$ cat src/rtl/spi_slave_if.sv
// SPI responder: synchronises SCK/SSEL/MOSI to clk_i, presents received words on valid/ready
// and shifts out words from a one-deep holding register. Define SPI_SLAVE_LSB_FIRST_EN for LSB-first.
module spi_slave_if #(
    parameter int                DATA_W  = 8,
    parameter int                CPOL    = 0,
    parameter int                CPHA    = 0,
    parameter logic [DATA_W-1:0] TX_IDLE = '0
) (
    input  logic              clk_i,
    input  logic              reset_i,
    input  logic              spi_sck_i,
    input  logic              spi_ssel_i,
    input  logic              spi_mosi_i,
    output logic              spi_miso_o,
    input  logic [DATA_W-1:0] tx_data_i,
    input  logic              tx_valid_i,
    output logic              tx_ready_o,
    output logic [DATA_W-1:0] rx_data_o,
    output logic              rx_valid_o,
    input  logic              rx_ready_i,
    output logic              rx_overrun_o,
    output logic              tx_underrun_o,
    output logic              busy_o
);
    localparam int               CNT_W    = $clog2(DATA_W);
    localparam logic [CNT_W-1:0] LAST_BIT = CNT_W'(DATA_W - 1);

    typedef enum logic [1:0] {IDLE, ACTIVE, RESYNC} state_t;
    state_t state, state_nx;

    logic [2:0]        sck_sync, ssel_sync;
    logic [1:0]        mosi_sync;
    logic              sck_rise, sck_fall, lead_stb, trail_stb, sample_stb, shift_stb;
    logic              ssel_fall, ssel_rise;
    logic              frame_start, in_frame, do_sample, do_load, do_shift, word_done;
    logic [CNT_W-1:0]  bit_cnt;
    logic [DATA_W-1:0] tx_shift, tx_shifted, rx_word, hold_data;
    logic [DATA_W-2:0] rx_shift, rx_shift_nx;
    logic              hold_full;

    // NOTE: the synchronisers are deliberately not reset so they keep tracking the pins
    // during reset; the FSM needs the true SSEL level when reset releases.
    always_ff @(posedge clk_i) begin
        sck_sync  <= {sck_sync[1:0], spi_sck_i};
        ssel_sync <= {ssel_sync[1:0], spi_ssel_i};
        mosi_sync <= {mosi_sync[0], spi_mosi_i};
    end

    assign sck_rise   = sck_sync[1] & ~sck_sync[2];
    assign sck_fall   = ~sck_sync[1] & sck_sync[2];
    assign ssel_rise  = ssel_sync[1] & ~ssel_sync[2];
    assign ssel_fall  = ~ssel_sync[1] & ssel_sync[2];
    assign lead_stb   = (CPOL == 0) ? sck_rise : sck_fall;
    assign trail_stb  = (CPOL == 0) ? sck_fall : sck_rise;
    assign sample_stb = (CPHA == 0) ? lead_stb : trail_stb;
    assign shift_stb  = (CPHA == 0) ? trail_stb : lead_stb;

    // NOTE: state_nx gets a default before the case so no path leaves it unassigned (no latch).
    always_comb begin
        state_nx = state;
        case (state)
            IDLE:    if (ssel_fall)    state_nx = ACTIVE;
            ACTIVE:  if (ssel_rise)    state_nx = IDLE;
            RESYNC:  if (ssel_sync[1]) state_nx = IDLE;
            default:                   state_nx = IDLE;
        endcase
    end

    // A reset that lands mid-frame must not resume on a stray SCK edge: wait for SSEL high.
    always_ff @(posedge clk_i) begin
        if (reset_i) state <= ssel_sync[1] ? IDLE : RESYNC;
        else         state <= state_nx;
    end

    assign frame_start = (state == IDLE) && ssel_fall;
    assign in_frame    = (state == ACTIVE) && !ssel_rise;
    assign do_sample   = in_frame && sample_stb;
    assign word_done   = do_sample && (bit_cnt == LAST_BIT);
    assign do_load     = (frame_start && (CPHA == 0)) || (in_frame && shift_stb && (bit_cnt == '0));
    assign do_shift    = in_frame && shift_stb && (bit_cnt != '0);

`ifdef SPI_SLAVE_LSB_FIRST_EN
    assign rx_word     = {mosi_sync[1], rx_shift};
    assign rx_shift_nx = rx_word[DATA_W-1:1];
    assign tx_shifted  = {1'b0, tx_shift[DATA_W-1:1]};
    assign spi_miso_o  = (state == ACTIVE) && tx_shift[0];
`else
    assign rx_word     = {rx_shift, mosi_sync[1]};
    assign rx_shift_nx = rx_word[DATA_W-2:0];
    assign tx_shifted  = {tx_shift[DATA_W-2:0], 1'b0};
    assign spi_miso_o  = (state == ACTIVE) && tx_shift[DATA_W-1];
`endif

    always_ff @(posedge clk_i) begin
        if (reset_i) begin
            bit_cnt       <= '0;
            tx_shift      <= '0;
            rx_shift      <= '0;
            hold_data     <= '0;
            hold_full     <= 1'b0;
            rx_data_o     <= '0;
            rx_valid_o    <= 1'b0;
            rx_overrun_o  <= 1'b0;
            tx_underrun_o <= 1'b0;
        end else begin
            if (!in_frame)
                bit_cnt <= '0;
            else if (do_sample)
                bit_cnt <= (bit_cnt == LAST_BIT) ? '0 : bit_cnt + CNT_W'(1);

            if (do_sample) rx_shift <= rx_shift_nx;

            if (do_load)       tx_shift <= hold_full ? hold_data : TX_IDLE;
            else if (do_shift) tx_shift <= tx_shifted;
            tx_underrun_o <= do_load && !hold_full;

            // A write coinciding with an underrun load is kept for the following load.
            if (do_load && hold_full) begin
                hold_full <= 1'b0;
            end else if (tx_valid_i && !hold_full) begin
                hold_full <= 1'b1;
                hold_data <= tx_data_i;
            end

            rx_overrun_o <= word_done && rx_valid_o && !rx_ready_i;
            if (word_done) begin
                rx_data_o  <= rx_word;
                rx_valid_o <= 1'b1;
            end else if (rx_ready_i) begin
                rx_valid_o <= 1'b0;
            end
        end
    end

    assign tx_ready_o = !hold_full;
    assign busy_o     = (state == ACTIVE);
endmodule

$ cat config.mk
export PLATFORM = ihp-sg13g2
export DESIGN_NAME = spi_slave_if
export DESIGN_NICKNAME = d
export VERILOG_FILES = /design/src/rtl/spi_slave_if.sv
export SDC_FILE = /design/constraint.sdc
export NUM_CORES = 1
export LEC_CHECK = 0
export BUFFER_PORTS_ARGS = -buffer_cell sg13g2_buf_2
export CORE_MARGIN = 25
export CORE_UTILIZATION = 45
export DETAILED_ROUTE_END_ITERATION = 16
export PLACE_DENSITY_LB_ADDON = 0.3
export RECOVER_POWER = 25
export SYNTH_ARGS = -nofsm -noshare
export SYNTH_HDL_FRONTEND = slang
export SYNTH_SLANG_ARGS = --single-unit
$ cat constraint.sdc
create_clock -name clk_i -period 1.6 [get_ports clk_i]
set_input_delay 0.32 -clock clk_i [delete_from_list [all_inputs] [get_ports clk_i]]
set_output_delay 0.32 -clock clk_i [all_outputs]
set_load 0.01 [all_outputs]
After elaboration in Yosys (flattened, before gate mapping)
Cells that the tools add are included.

Div/mod/pow operators: 0. $mul: 0. Bitwise gates (word level): 10. Shift operators: 0. Reductions and logical operators: 26. Muxes and demuxes: 12. Equality and inequality tests: 6. $lt $le $gt $ge: 0. Add/subtract/negate cells: 1.

Operator list (count): $mux 8 (3); $logic_and 1x1->1 (13); $mux 2 (5); $ne 3x3->1 const B (2); $not 1->1 (6); $pmux 2 s3 (1); $and 1x1->1 (4); $reduce_bool 2->1 (2); $reduce_or 2->1 (2); $add 3x1->3 const B (1); $eq 3x3->1 const B (1); $logic_not 1->1 (3); $logic_not 3->1 (1); $mux 3 (1); $ne 3x2->1 const B (1); $reduce_and 3->1 (1); $reduce_bool 3->1 (1); $eq 2x1->1 const B (1); $eq 2x2->1 const B (1); $logic_not 2->1 (1); $mux 1 (2); $reduce_and 2->1 (1); $logic_or 1x1->1 (1).

Memories: 0. Bits in latches: 0. Memory bits (read-only): 0. Logic and storage cells: 68. Memory bits (writable): 0. Output and inout port bits: 14. Flip-flop bits (word level): 48.

Longest topological paths before layout
Gate-level depths: netlist of the first run.

Depth in word-level cells: 10. Mapped depth: 8. Depth with buffers taken out: 6.

Worst setup path before layout of the first run
Ideal clock, no wire load.

Path kind: register to register. From: register state[1]. To: register rx_data_o[0]. Slack: 565 ps. Data required time: 1470 ps. Period minus slack after synthesis: 1035 ps. Stages on the path, launching flop included: 8. Arrival time: 905 ps. Cell sequence: dfrbpq_1 nand2b_2 nor4_2 buf_8 nand4_1 buf_4 nand2_2 a21oi_2.

Longest elaborated chain between the ends: 4.

RTL lines: from (decl) (RTL line 29) `state_t state, state_nx;`; from (signal assigned) (RTL line 71) `if (reset_i) state <= ssel_sync[1] ? IDLE : RESYNC;`; from (signal assigned) (RTL line 72) `else state <= state_nx;`; $eq 2x1->1 (RTL line 76) `assign in_frame = (state == ACTIVE) && !ssel_rise;`; $logic_and 1x1->1 (RTL line 76); $logic_and 1x1->1 (RTL line 77) `assign do_sample = in_frame && sample_stb;`; $logic_and 1x1->1 (RTL line 78) `assign word_done = do_sample && (bit_cnt == LAST_BIT);`; to (signal assigned) (RTL line 127) `rx_data_o <= rx_word;`; to (decl) (RTL line 18) `output logic [DATA_W-1:0] rx_data_o,`.

No other way between the ends. A chain may end at the register's enable or synchronous reset.

Worst setup path after layout of the first run
From: register state[1]. To: register rx_data_o[2].

The elaborated chain is that of the path after synthesis.

==> results of run 1 <==
[area by class of cell]
| cell class | count | area [µm²] |
|---|---|---|
| multi-input cells | 134 | 1299 |
| fillers | 483 | 3781 |
| flip-flops and latches | 48 | 2351 |
| inverters | 13 | 72.58 |
| tie cells | 48 | 348.4 |
| repair buffers | 40 | 333.9 |
| clock buffers | 9 | 130.6 |
[metrics by stage]
step / setup WS [ps] / power [mW] / hold WS (ps)
detailed placement: 238.6 / 1.780 / 188.6
CTS: 221.2 / 2.232 / 164.1
global route: 85.10 / 2.299 / 146.3
global placement: 358.2 / 1.778 / 185.1
floorplan: 564.9 / 1.751 / 183.6
finish: 160.7 / 2.220 / 175.0
[worst paths after layout]
path	cells after the start	endpoint
max	6	rx_data_o[2]
min reg2reg	0	ssel_sync[1]
max reg2reg	6	rx_data_o[2]
min	1	mosi_sync[0]
[worst reg2reg max path: cells and delay by family, from the launching register on]
family                 cells  stage delay [ps]
AO/OA/AOI/OAI              1               60
buffers and inverters      1              230
flip-flops                 1              200
AND/OR/NAND/NOR            4              830
[sequential cells by signal (all words and copies together), names as in the netlist]
register and count:
rx_data_o 8, tx_shift 8, rx_valid_o 1, sck_sync 3, tx_underrun_o 1, ssel_sync 3
hold_full 1, state 2, rx_overrun_o 1, rx_shift 7, bit_cnt 3, mosi_sync 2
hold_data 8
[power groups by stage]
| stage | sequential [mW] | combinational (mW) | clock (mW) |
|---|---|---|---|
| 2_1_floorplan | 1.69 | 0.0656 | 0 |
| 3_3_place_gp | 1.69 | 0.0881 | 0 |
| 3_5_place_dp | 1.69 | 0.0900 | 0 |
| 4_1_cts | 1.67 | 0.0904 | 0.473 |
| 5_1_grt | 1.67 | 0.105 | 0.525 |
| 6_report | 1.67 | 0.0909 | 0.460 |
[synthesized netlist by cell type (3+ instances only)]
library cell      n  area [µm²]
sg13g2_o21ai_1   10       90.72
sg13g2_dfrbpq_1  48        2351
sg13g2_nand2_2    8       87.09
sg13g2_a21oi_2    8       116.1
sg13g2_a21oi_1   25       226.8
sg13g2_nand2_1   49       355.6
sg13g2_nand2b_1   3       27.22
sg13g2_nor2_1     6       43.55
sg13g2_inv_1     12       65.32
sg13g2_buf_1      4       29.03
sg13g2_mux2_1     7       127.0
sg13g2_buf_2      3       27.22
[routing by layer]
metal / GRT usage [%] / up-vias / part of all wire, %
Metal1: - / 838 / -
Metal2: 10.51 / 683 / 51
Metal3: 7.128 / 26 / 47
Metal4: 0 / 0 / 2.1
Metal5: 0 / - / 0
[logic make-up (layout without fill, tap and decap cells)]
kind of cell	Yosys count	in the layout	synth area share, %
mux	7	7	3.296
flops	48	48	61.02
simple gates	80	80	17.80
xor+xnor	3	3	1.130
compound gates	44	44	11.63
other cells	1	48	0.1883
buf+inv	23	62	4.944
==> impl_metrics.json, run 1 <==
{
  "clk_pin_slew_ps": 50,
  "area_after_detailed_placement_mm2": 0.004418,
  "postRouteAntennaNets": 0,
  "share_seq_of_total_power_pct": 75.2,
  "wirelength_um": 5957,
  "grt_antenna_before_repair": 0,
  "synth_cell_type_count": 29,
  "worst_r2r_startpoint": "state[1]",
  "worstPathBufferInverterCount": 1,
  "detail_route.vias_per_cell": 5.298,
  "place_congestion": 0.4820,
  "postLayoutCoreUtil_pct": 54.54,
  "grt_max_degree": 9,
  "number_of_cells_in_the_finished_layout_apart_from_fillers": 292,
  "post_drt_wl_per_cell_um": 20.40,
  "drcViolationCount": 0,
  "final_nets": 309,
  "fmaxAchievable_mhz": 694.8,
  "tightest_slew_ps": 386.3,
  "area_growth_syn_to_layout_pct": 17.70,
  "nWellTaps": 0,
  "wirelength_metal2_um": 3043,
  "cap_violations": 0,
  "slowest_cell_delay_on_critical_path_ps": 360,
  "timing.final.max_slew_violations": 0,
  "detailed_place_hpwl_um": 4598,
  "finalHoldViolations": 0,
  "synth_cells": 206,
  "fin_crit_ps": 1439,
  "ys_ff_latch": 48,
  "path_cells": "nand2b_1 > nor4_2 > nand4_1 > buf_1 > nand2_2 > a21oi_2",
  "postSynthAreaPerCell_um2": 18.71,
  "worst-endpoint-arrival_ps": 1550,
  "portion_of_the_post_synthesis_area_used_by_sequential_elements_pct": 61.02,
  "power_frac_clock_pct": 20.7,
  "holdCritPathClass": "input port to flip-flop",
  "crit_type": "flip-flop to flip-flop",
  "grt_setup_unrepaired": "false",
  "clock_path_buffers": 2,
  "critical_path_peak_fanout": 6,
  "fin_setup_tns_ps": 0,
  "cts_htree_levels": 3,
  "tritoncts": "done",
  "cts_buffers": 9,
  "globalRouteTotalUtil_pct": 4.314,
  "insertion_delay_ps": 230,
  "power.internal_mw": 1.896,
  "pwr_density_cell_mw_per_mm2": 489.5,
  "io_pins": 29,
  "global_route.overflow_total": 0,
  "commonest_cells_after_routing_fill_and_taps_aside": "sg13g2_nand2_1, sg13g2_dfrbpq_1, sg13g2_tiehi",
  "worst-r2r-setup-slack_ps": 160,
  "drive_gt1_share_pct": 17.81,
  "mostFrequentLayoutCell": "sg13g2_nand2_1",
  "switching_power_uw": 324.4,
  "cts_root_buf": "sg13g2_buf_4",
  "fp.dieW_um": 142.5,
  "switching_part_of_the_total_pct": 14.61,
  "initialDrtViolationCount": 50,
  "die_y_um": 142.5,
  "netlist_area_mm2": 0.003854,
  "number_of_clock_sinks": 48,
  "cts_hold_buffers": 0,
  "worstSetupStartpointType": "flip-flop",
  "fp.coreArea_mm2": 0.008317,
  "floorplan.rows": 24,
  "maximum_vdd_drop_v": 0.005539,
  "first_global_vias": 1621,
  "route.vias.total": 1547,
  "ys_warn_count": 1,
  "endpoint_kind": "flip-flop",
  "finalSetupViolCount": 0,
  "hold_sp": "spi_mosi_i",
  "relative_slew_margins_pct": 84.60,
  "routed_length_on_metal3_um": 2791,
  "initial_core_util_pct": 46.34,
  "dominantRegCellSynth": "sg13g2_dfrbpq_1",
  "worstSetupStartpoint": "state[1]",
  "combinationalPowerShare_pct": 4.1,
  "final_area_mm2": 0.004536,
  "grt_first_pass_wirelength_um": 9532,
  "num_antenna_cells": 0,
  "max_fanout_violation_count": 0,
  "metal4_wirelength_um": 123,
  "crit_slowest_cell": "sg13g2_nand4_1",
  "post-route-period-util_pct": 89.96,
  "overall_die_area_mm2": 0.02032,
  "clock-skew-final_ps": 6.378,
  "cp_top_family": "simple AND/OR/NAND/NOR gates",
  "total_leakage_power_nw": 248.3,
  "port_buffers": 28,
  "cts_resized": 0,
  "cts_setup_buffers": 0,
  "cp_data_required_time_ps": 1710,
  "run_status": "complete, no violations",
  "first_pass_iters": 4,
  "place_inst": 283
}
Power figures use the tool's default switching activity.
==> run 2: changes to the inputs <==
--- a/config.mk
+++ b/config.mk
@@ -5,10 +5,10 @@
 export SDC_FILE = /design/constraint.sdc
 export NUM_CORES = 1
 export LEC_CHECK = 0
-export BUFFER_PORTS_ARGS = -buffer_cell sg13g2_buf_2
 export CORE_MARGIN = 25
 export CORE_UTILIZATION = 45
 export DETAILED_ROUTE_END_ITERATION = 16
+export DONT_BUFFER_PORTS = 1
 export PLACE_DENSITY_LB_ADDON = 0.3
 export RECOVER_POWER = 25
 export SYNTH_ARGS = -nofsm -noshare
==> impl_metrics.json, run 2 (synthesis results as in run 1) <==
{
  "cp_data_required_time_ps": 1710,
  "relative_slew_margins_pct": 83.79,
  "number_of_cells_in_the_finished_layout_apart_from_fillers": 262,
  "fp.dieW_um": 142.5,
  "final_area_mm2": 0.004282,
  "worst-r2r-setup-slack_ps": 270,
  "path_cells": "nand2b_1 > nor4_2 > buf_1 > and4_1 > nand2_1 > a21oi_2",
  "postRouteAntennaNets": 0,
  "timing.final.max_slew_violations": 0,
  "grt_max_degree": 30,
  "wirelength_um": 5576,
  "ff_latch_area_mm2": 0.002351,
  "num_antenna_cells": 0,
  "critical_path_peak_fanout": 8,
  "drcViolationCount": 0,
  "io_pins": 29,
  "crit_slowest_cell": "sg13g2_and4_1",
  "finalSetupViolCount": 0,
  "commonest_cells_after_routing_fill_and_taps_aside": "sg13g2_nand2_1, sg13g2_dfrbpq_1, sg13g2_tiehi",
  "post-route-period-util_pct": 83.27,
  "port_buffers": 0,
  "first_global_vias": 1440,
  "cts_root_buf": "sg13g2_buf_4",
  "floorplan.rows": 24,
  "holdCritPathClass": "input port to flip-flop",
  "hold-path-cell-count": 0,
  "drive_gt1_share_pct": 11.07,
  "route.vias.total": 1368,
  "cts_htree_levels": 3,
  "worst_r2r_startpoint": "state[1]",
  "max_fanout_violation_count": 0,
  "overall_die_area_mm2": 0.02032,
  "initialDrtViolationCount": 56,
  "cts_setup_buffers": 0,
  "final_nets": 279,
  "grt_antenna_before_repair": 0,
  "postLayoutCoreUtil_pct": 51.48,
  "p_total_mw": 2.186,
  "cts_hold_buffers": 0,
  "initial_core_util_pct": 46.34,
  "fmaxAchievable_mhz": 750.6,
  "hold_sp": "spi_sck_i",
  "worstSetupStartpoint": "state[1]",
  "cap_violations": 0,
  "fp.coreArea_mm2": 0.008317,
  "globalRouteTotalUtil_pct": 4.117,
  "number_of_clock_sinks": 48,
  "global_route.overflow_total": 0,
  "clk_pin_slew_ps": 50,
  "detailed_place_hpwl_um": 4307,
  "insertion_delay_ps": 230,
  "r2r-end": "rx_data_o[5]",
  "total_leakage_power_nw": 266.6,
  "clock-skew-final_ps": 3.063,
  "place_congestion": 0.4771,
  "place_inst": 253,
  "largest_registers": "hold_data: 8 flops, rx_data_o: 8 flops, tx_shift: 8 flops",
  "cts_buffers": 9,
  "clock_path_buffers": 2,
  "grt_first_pass_wirelength_um": 8906,
  "endpoint_kind": "flip-flop",
  "min_to": "sck_sync[0]",
  "nWellTaps": 0,
  "tightest_slew_ps": 406.6,
  "cts_resized": 0,
  "first_pass_iters": 4,
  "pre_cts_slack_ps": 301.2,
  "post_drt_wl_per_cell_um": 21.28,
  "maximum_vdd_drop_v": 0.003010,
  "finalHoldViolations": 0,
  "area_after_detailed_placement_mm2": 0.004157,
  "run_status": "complete, no violations",
  "fin_crit_ps": 1332,
  "worstRegToRegCells": 6,
  "final.hold.worst_slack_ps": 113.5,
  "tritoncts": "done",
  "fillers": 475,
  "die_y_um": 142.5,
  "mostFrequentLayoutCell": "sg13g2_nand2_1",
  "area_growth_syn_to_layout_pct": 11.11,
  "detail_route.vias_per_cell": 5.221,
  "pwr_density_cell_mw_per_mm2": 510.6,
  "slowest_cell_delay_on_critical_path_ps": 310,
  "area_of_the_multi_input_gates_mm2": 0.001299,
  "worst-endpoint-arrival_ps": 1450,
  "fin_setup_tns_ps": 0,
  "worstSetupStartpointType": "flip-flop",
  "grt_setup_unrepaired": "false",
  "crit_type": "flip-flop to flip-flop",
  "post-route-worst-setup-slack_ps": 267.6
}
[run 2: changes by cell type in the layout (fill, tap and decap cells not counted)]
cell,before,now
sg13g2_buf_2,24,0
sg13g2_buf_1,16,9
sg13g2_buf_4,9,10
[run 2: layer usage]
| layer | vias up | routed length (µm) | global-route usage, % |
|---|---|---|---|
| Metal5 | - | 0 | 0 |
| Metal4 | 0 | 77 | 0 |
| Metal3 | 18 | 2557 | 6.526 |
| Metal2 | 568 | 2941 | 10.40 |
| Metal1 | 782 | - | - |
[run 2: how the worst max path moves through the flow]
stage                     cells after the start  slack (ps)            to
final                                         6         270  rx_data_o[5]
after global routing                          7         110   tx_shift[5]
after CTS                                     6         280  rx_data_o[5]
after detailed placement                      6         300  rx_data_o[5]
after global placement                        6         320  rx_data_o[5]
after floorplan                               7         560  rx_data_o[0]
[run 2: power by group]
group	total (mW)	internal (mW)	switching [mW]
registers	1.67	1.66	0.0134
logic	0.0686	0.0220	0.0466
clock network	0.447	0.206	0.241
[run 2: critical path: cells and delay by family, from the launching register on]
family	cells	cell delay [ps]
simple gates	4	770
flops	1	200
buf+inv	1	180
compound gates	1	70
[run 2: layout make-up]
class | count | area share (%)
Clock buffer | 9 | 3.051
Inverter | 13 | 1.695
Multi-Input combinational cell | 134 | 30.34
Sequential cell | 48 | 54.92
Tie cell | 48 | 8.136
Timing Repair Buffer | 10 | 1.864
==> run 3: changes to the inputs <==
==> constraint.sdc (replaced) <==
create_clock -name clk_i -period 1.39 [get_ports clk_i]
set_input_delay 0.278 -clock clk_i [delete_from_list [all_inputs] [get_ports clk_i]]
set_output_delay 0.278 -clock clk_i [all_outputs]
set_load 0.01 [all_outputs]
==> impl_metrics.json, run 3 (synthesis results as in run 1) <==
{
  "postRouteAntennaNets": 0,
  "nWellTaps": 0,
  "tritoncts": "done",
  "area_growth_syn_to_layout_pct": 10.92,
  "clock_path_buffers": 2,
  "overall_die_area_mm2": 0.02032,
  "area_after_detailed_placement_mm2": 0.004144,
  "clock-skew-final_ps": 2.882,
  "hold_sp": "spi_ssel_i",
  "cts_root_buf": "sg13g2_buf_4",
  "cts_setup_buffers": 0,
  "post_drt_wl_per_cell_um": 21.32,
  "global_route.overflow_total": 0,
  "place_congestion": 0.4819,
  "power_frac_clock_pct": 20.5,
  "route.vias.total": 1376,
  "r2r-end": "rx_data_o[1]",
  "globalRouteTotalUtil_pct": 4.152,
  "cts_hold_buffers": 0,
  "share_seq_of_total_power_pct": 76.4,
  "combinationalPowerShare_pct": 3.1,
  "largest_registers": "hold_data: 8 flops, rx_data_o: 8 flops, tx_shift: 8 flops",
  "cap_violations": 0,
  "area_of_the_multi_input_gates_mm2": 0.001305,
  "pwr_density_cell_mw_per_mm2": 589.2,
  "maximum_vdd_drop_v": 0.004079,
  "number_of_clock_sinks": 48,
  "cts_buffers": 9,
  "endpoint_kind": "flip-flop",
  "initialDrtViolationCount": 55,
  "final_nets": 278,
  "drcViolationCount": 0,
  "post-route-period-util_pct": 86.41,
  "io_pins": 29,
  "finalSetupViolCount": 0,
  "fin_setup_tns_ps": 0,
  "power.internal_mw": 2.170,
  "detail_route.vias_per_cell": 5.272,
  "place_inst": 252,
  "total_leakage_power_nw": 263.6,
  "num_antenna_cells": 0,
  "grt_antenna_before_repair": 0,
  "fp.dieW_um": 142.5,
  "tightest_slew_ps": 343.9,
  "fin_crit_ps": 1201,
  "floorplan.rows": 24,
  "die_y_um": 142.5,
  "mostFrequentLayoutCell": "sg13g2_nand2_1",
  "worstSetupStartpoint": "state[1]",
  "cp_data_required_time_ps": 1510,
  "wirelength_um": 5564,
  "postLayoutCoreUtil_pct": 51.40,
  "switching_part_of_the_total_pct": 13.82,
  "grt_first_pass_wirelength_um": 8949,
  "cts_resized": 0,
  "finalHoldViolations": 0,
  "timing.final.max_slew_violations": 0,
  "detailed_place_hpwl_um": 4262,
  "clk_pin_slew_ps": 50,
  "worst-endpoint-arrival_ps": 1320,
  "drive_gt1_share_pct": 11.49,
  "first_pass_iters": 2,
  "worstSetupStartpointType": "flip-flop",
  "commonest_cells_after_routing_fill_and_taps_aside": "sg13g2_nand2_1, sg13g2_dfrbpq_1, sg13g2_tiehi",
  "first_global_vias": 1512,
  "final_area_mm2": 0.004275,
  "fp.coreArea_mm2": 0.008317,
  "crit_type": "flip-flop to flip-flop",
  "relative_slew_margins_pct": 86.28,
  "worstRegToRegCells": 6,
  "critical_path.endpoint": "rx_data_o[1]",
  "grt_max_degree": 30,
  "fmaxAchievable_mhz": 832.6,
  "number_of_cells_in_the_finished_layout_apart_from_fillers": 261,
  "switching_power_uw": 348.2,
  "worst-r2r-setup-slack_ps": 190,
  "holdCritPathClass": "input port to flip-flop",
  "port_buffers": 0,
  "insertion_delay_ps": 230,
  "cts_htree_levels": 3,
  "run_status": "complete, no violations",
  "worst_r2r_startpoint": "state[1]",
  "grt_setup_unrepaired": "false",
  "ff_latch_area_mm2": 0.002351,
  "initial_core_util_pct": 46.34,
  "critical_path_peak_fanout": 8,
  "fillers": 493,
  "max_fanout_violation_count": 0
}
-- run 3: cell types whose count changed in the layout (fill, tap and decap cells not counted), sizes merged --
cell  before  now
buf       19   18
-- run 3: layout make-up --
type | instances | share of cell area (%)
flip-flops and latches | 48 | 55.01
clock buffers | 9 | 3.056
inverters | 13 | 1.698
repair buffers | 9 | 1.570
multi-input cells | 134 | 30.52
tie cells | 48 | 8.149
-- run 3: worst min-delay path by stage --
stage | depth (start not counted) | slack (ps) | endpoint
4_1_cts | 0 | 60 | ssel_sync[0]
6_report | 0 | 70 | ssel_sync[0]
2_1_floorplan | 0 | 180 | mosi_sync[1]
5_1_grt | 0 | 40 | ssel_sync[0]
3_3_place_gp | 0 | 180 | mosi_sync[1]
3_5_place_dp | 0 | 190 | mosi_sync[1]
-- run 3: through the flow --
step / hold WS, ps / power, mW / setup slack, ps
final: 69.08 / 2.519 / 188.9
after global placement: 185.0 / 2.021 / 241.8
after CTS: 58.41 / 2.542 / 181.6
after global routing: 36.67 / 2.610 / 51.34
after detailed placement: 185.6 / 2.024 / 194.1
after floorplan: 183.6 / 2.016 / 354.9
-- run 3: layer usage --
layer,routed length [µm],vias up,track usage [%]
Metal5,0,-,0
Metal4,54,0,0
Metal2,2925,588,9.977
Metal1,-,778,-
Metal3,2585,10,6.969
-- run 3: critical path, cell delays in order (launching register included) --
cell and delay (ps):
sg13g2_dfrbpq_1 190, sg13g2_nand2b_2 140, sg13g2_nor4_2 220, sg13g2_nand4_1 190
sg13g2_buf_1 220, sg13g2_nand2_2 80, sg13g2_a21oi_2 60
-- run 3: power by group through the flow --
stage               Sequential [mW]  Clock, mW  Combinational, mW
floorplan                      1.94          0             0.0755
global placement               1.95          0             0.0755
finish                         1.92      0.517             0.0784
global route                   1.92      0.595             0.0912
detailed placement             1.95          0             0.0771
CTS                            1.92      0.542             0.0773
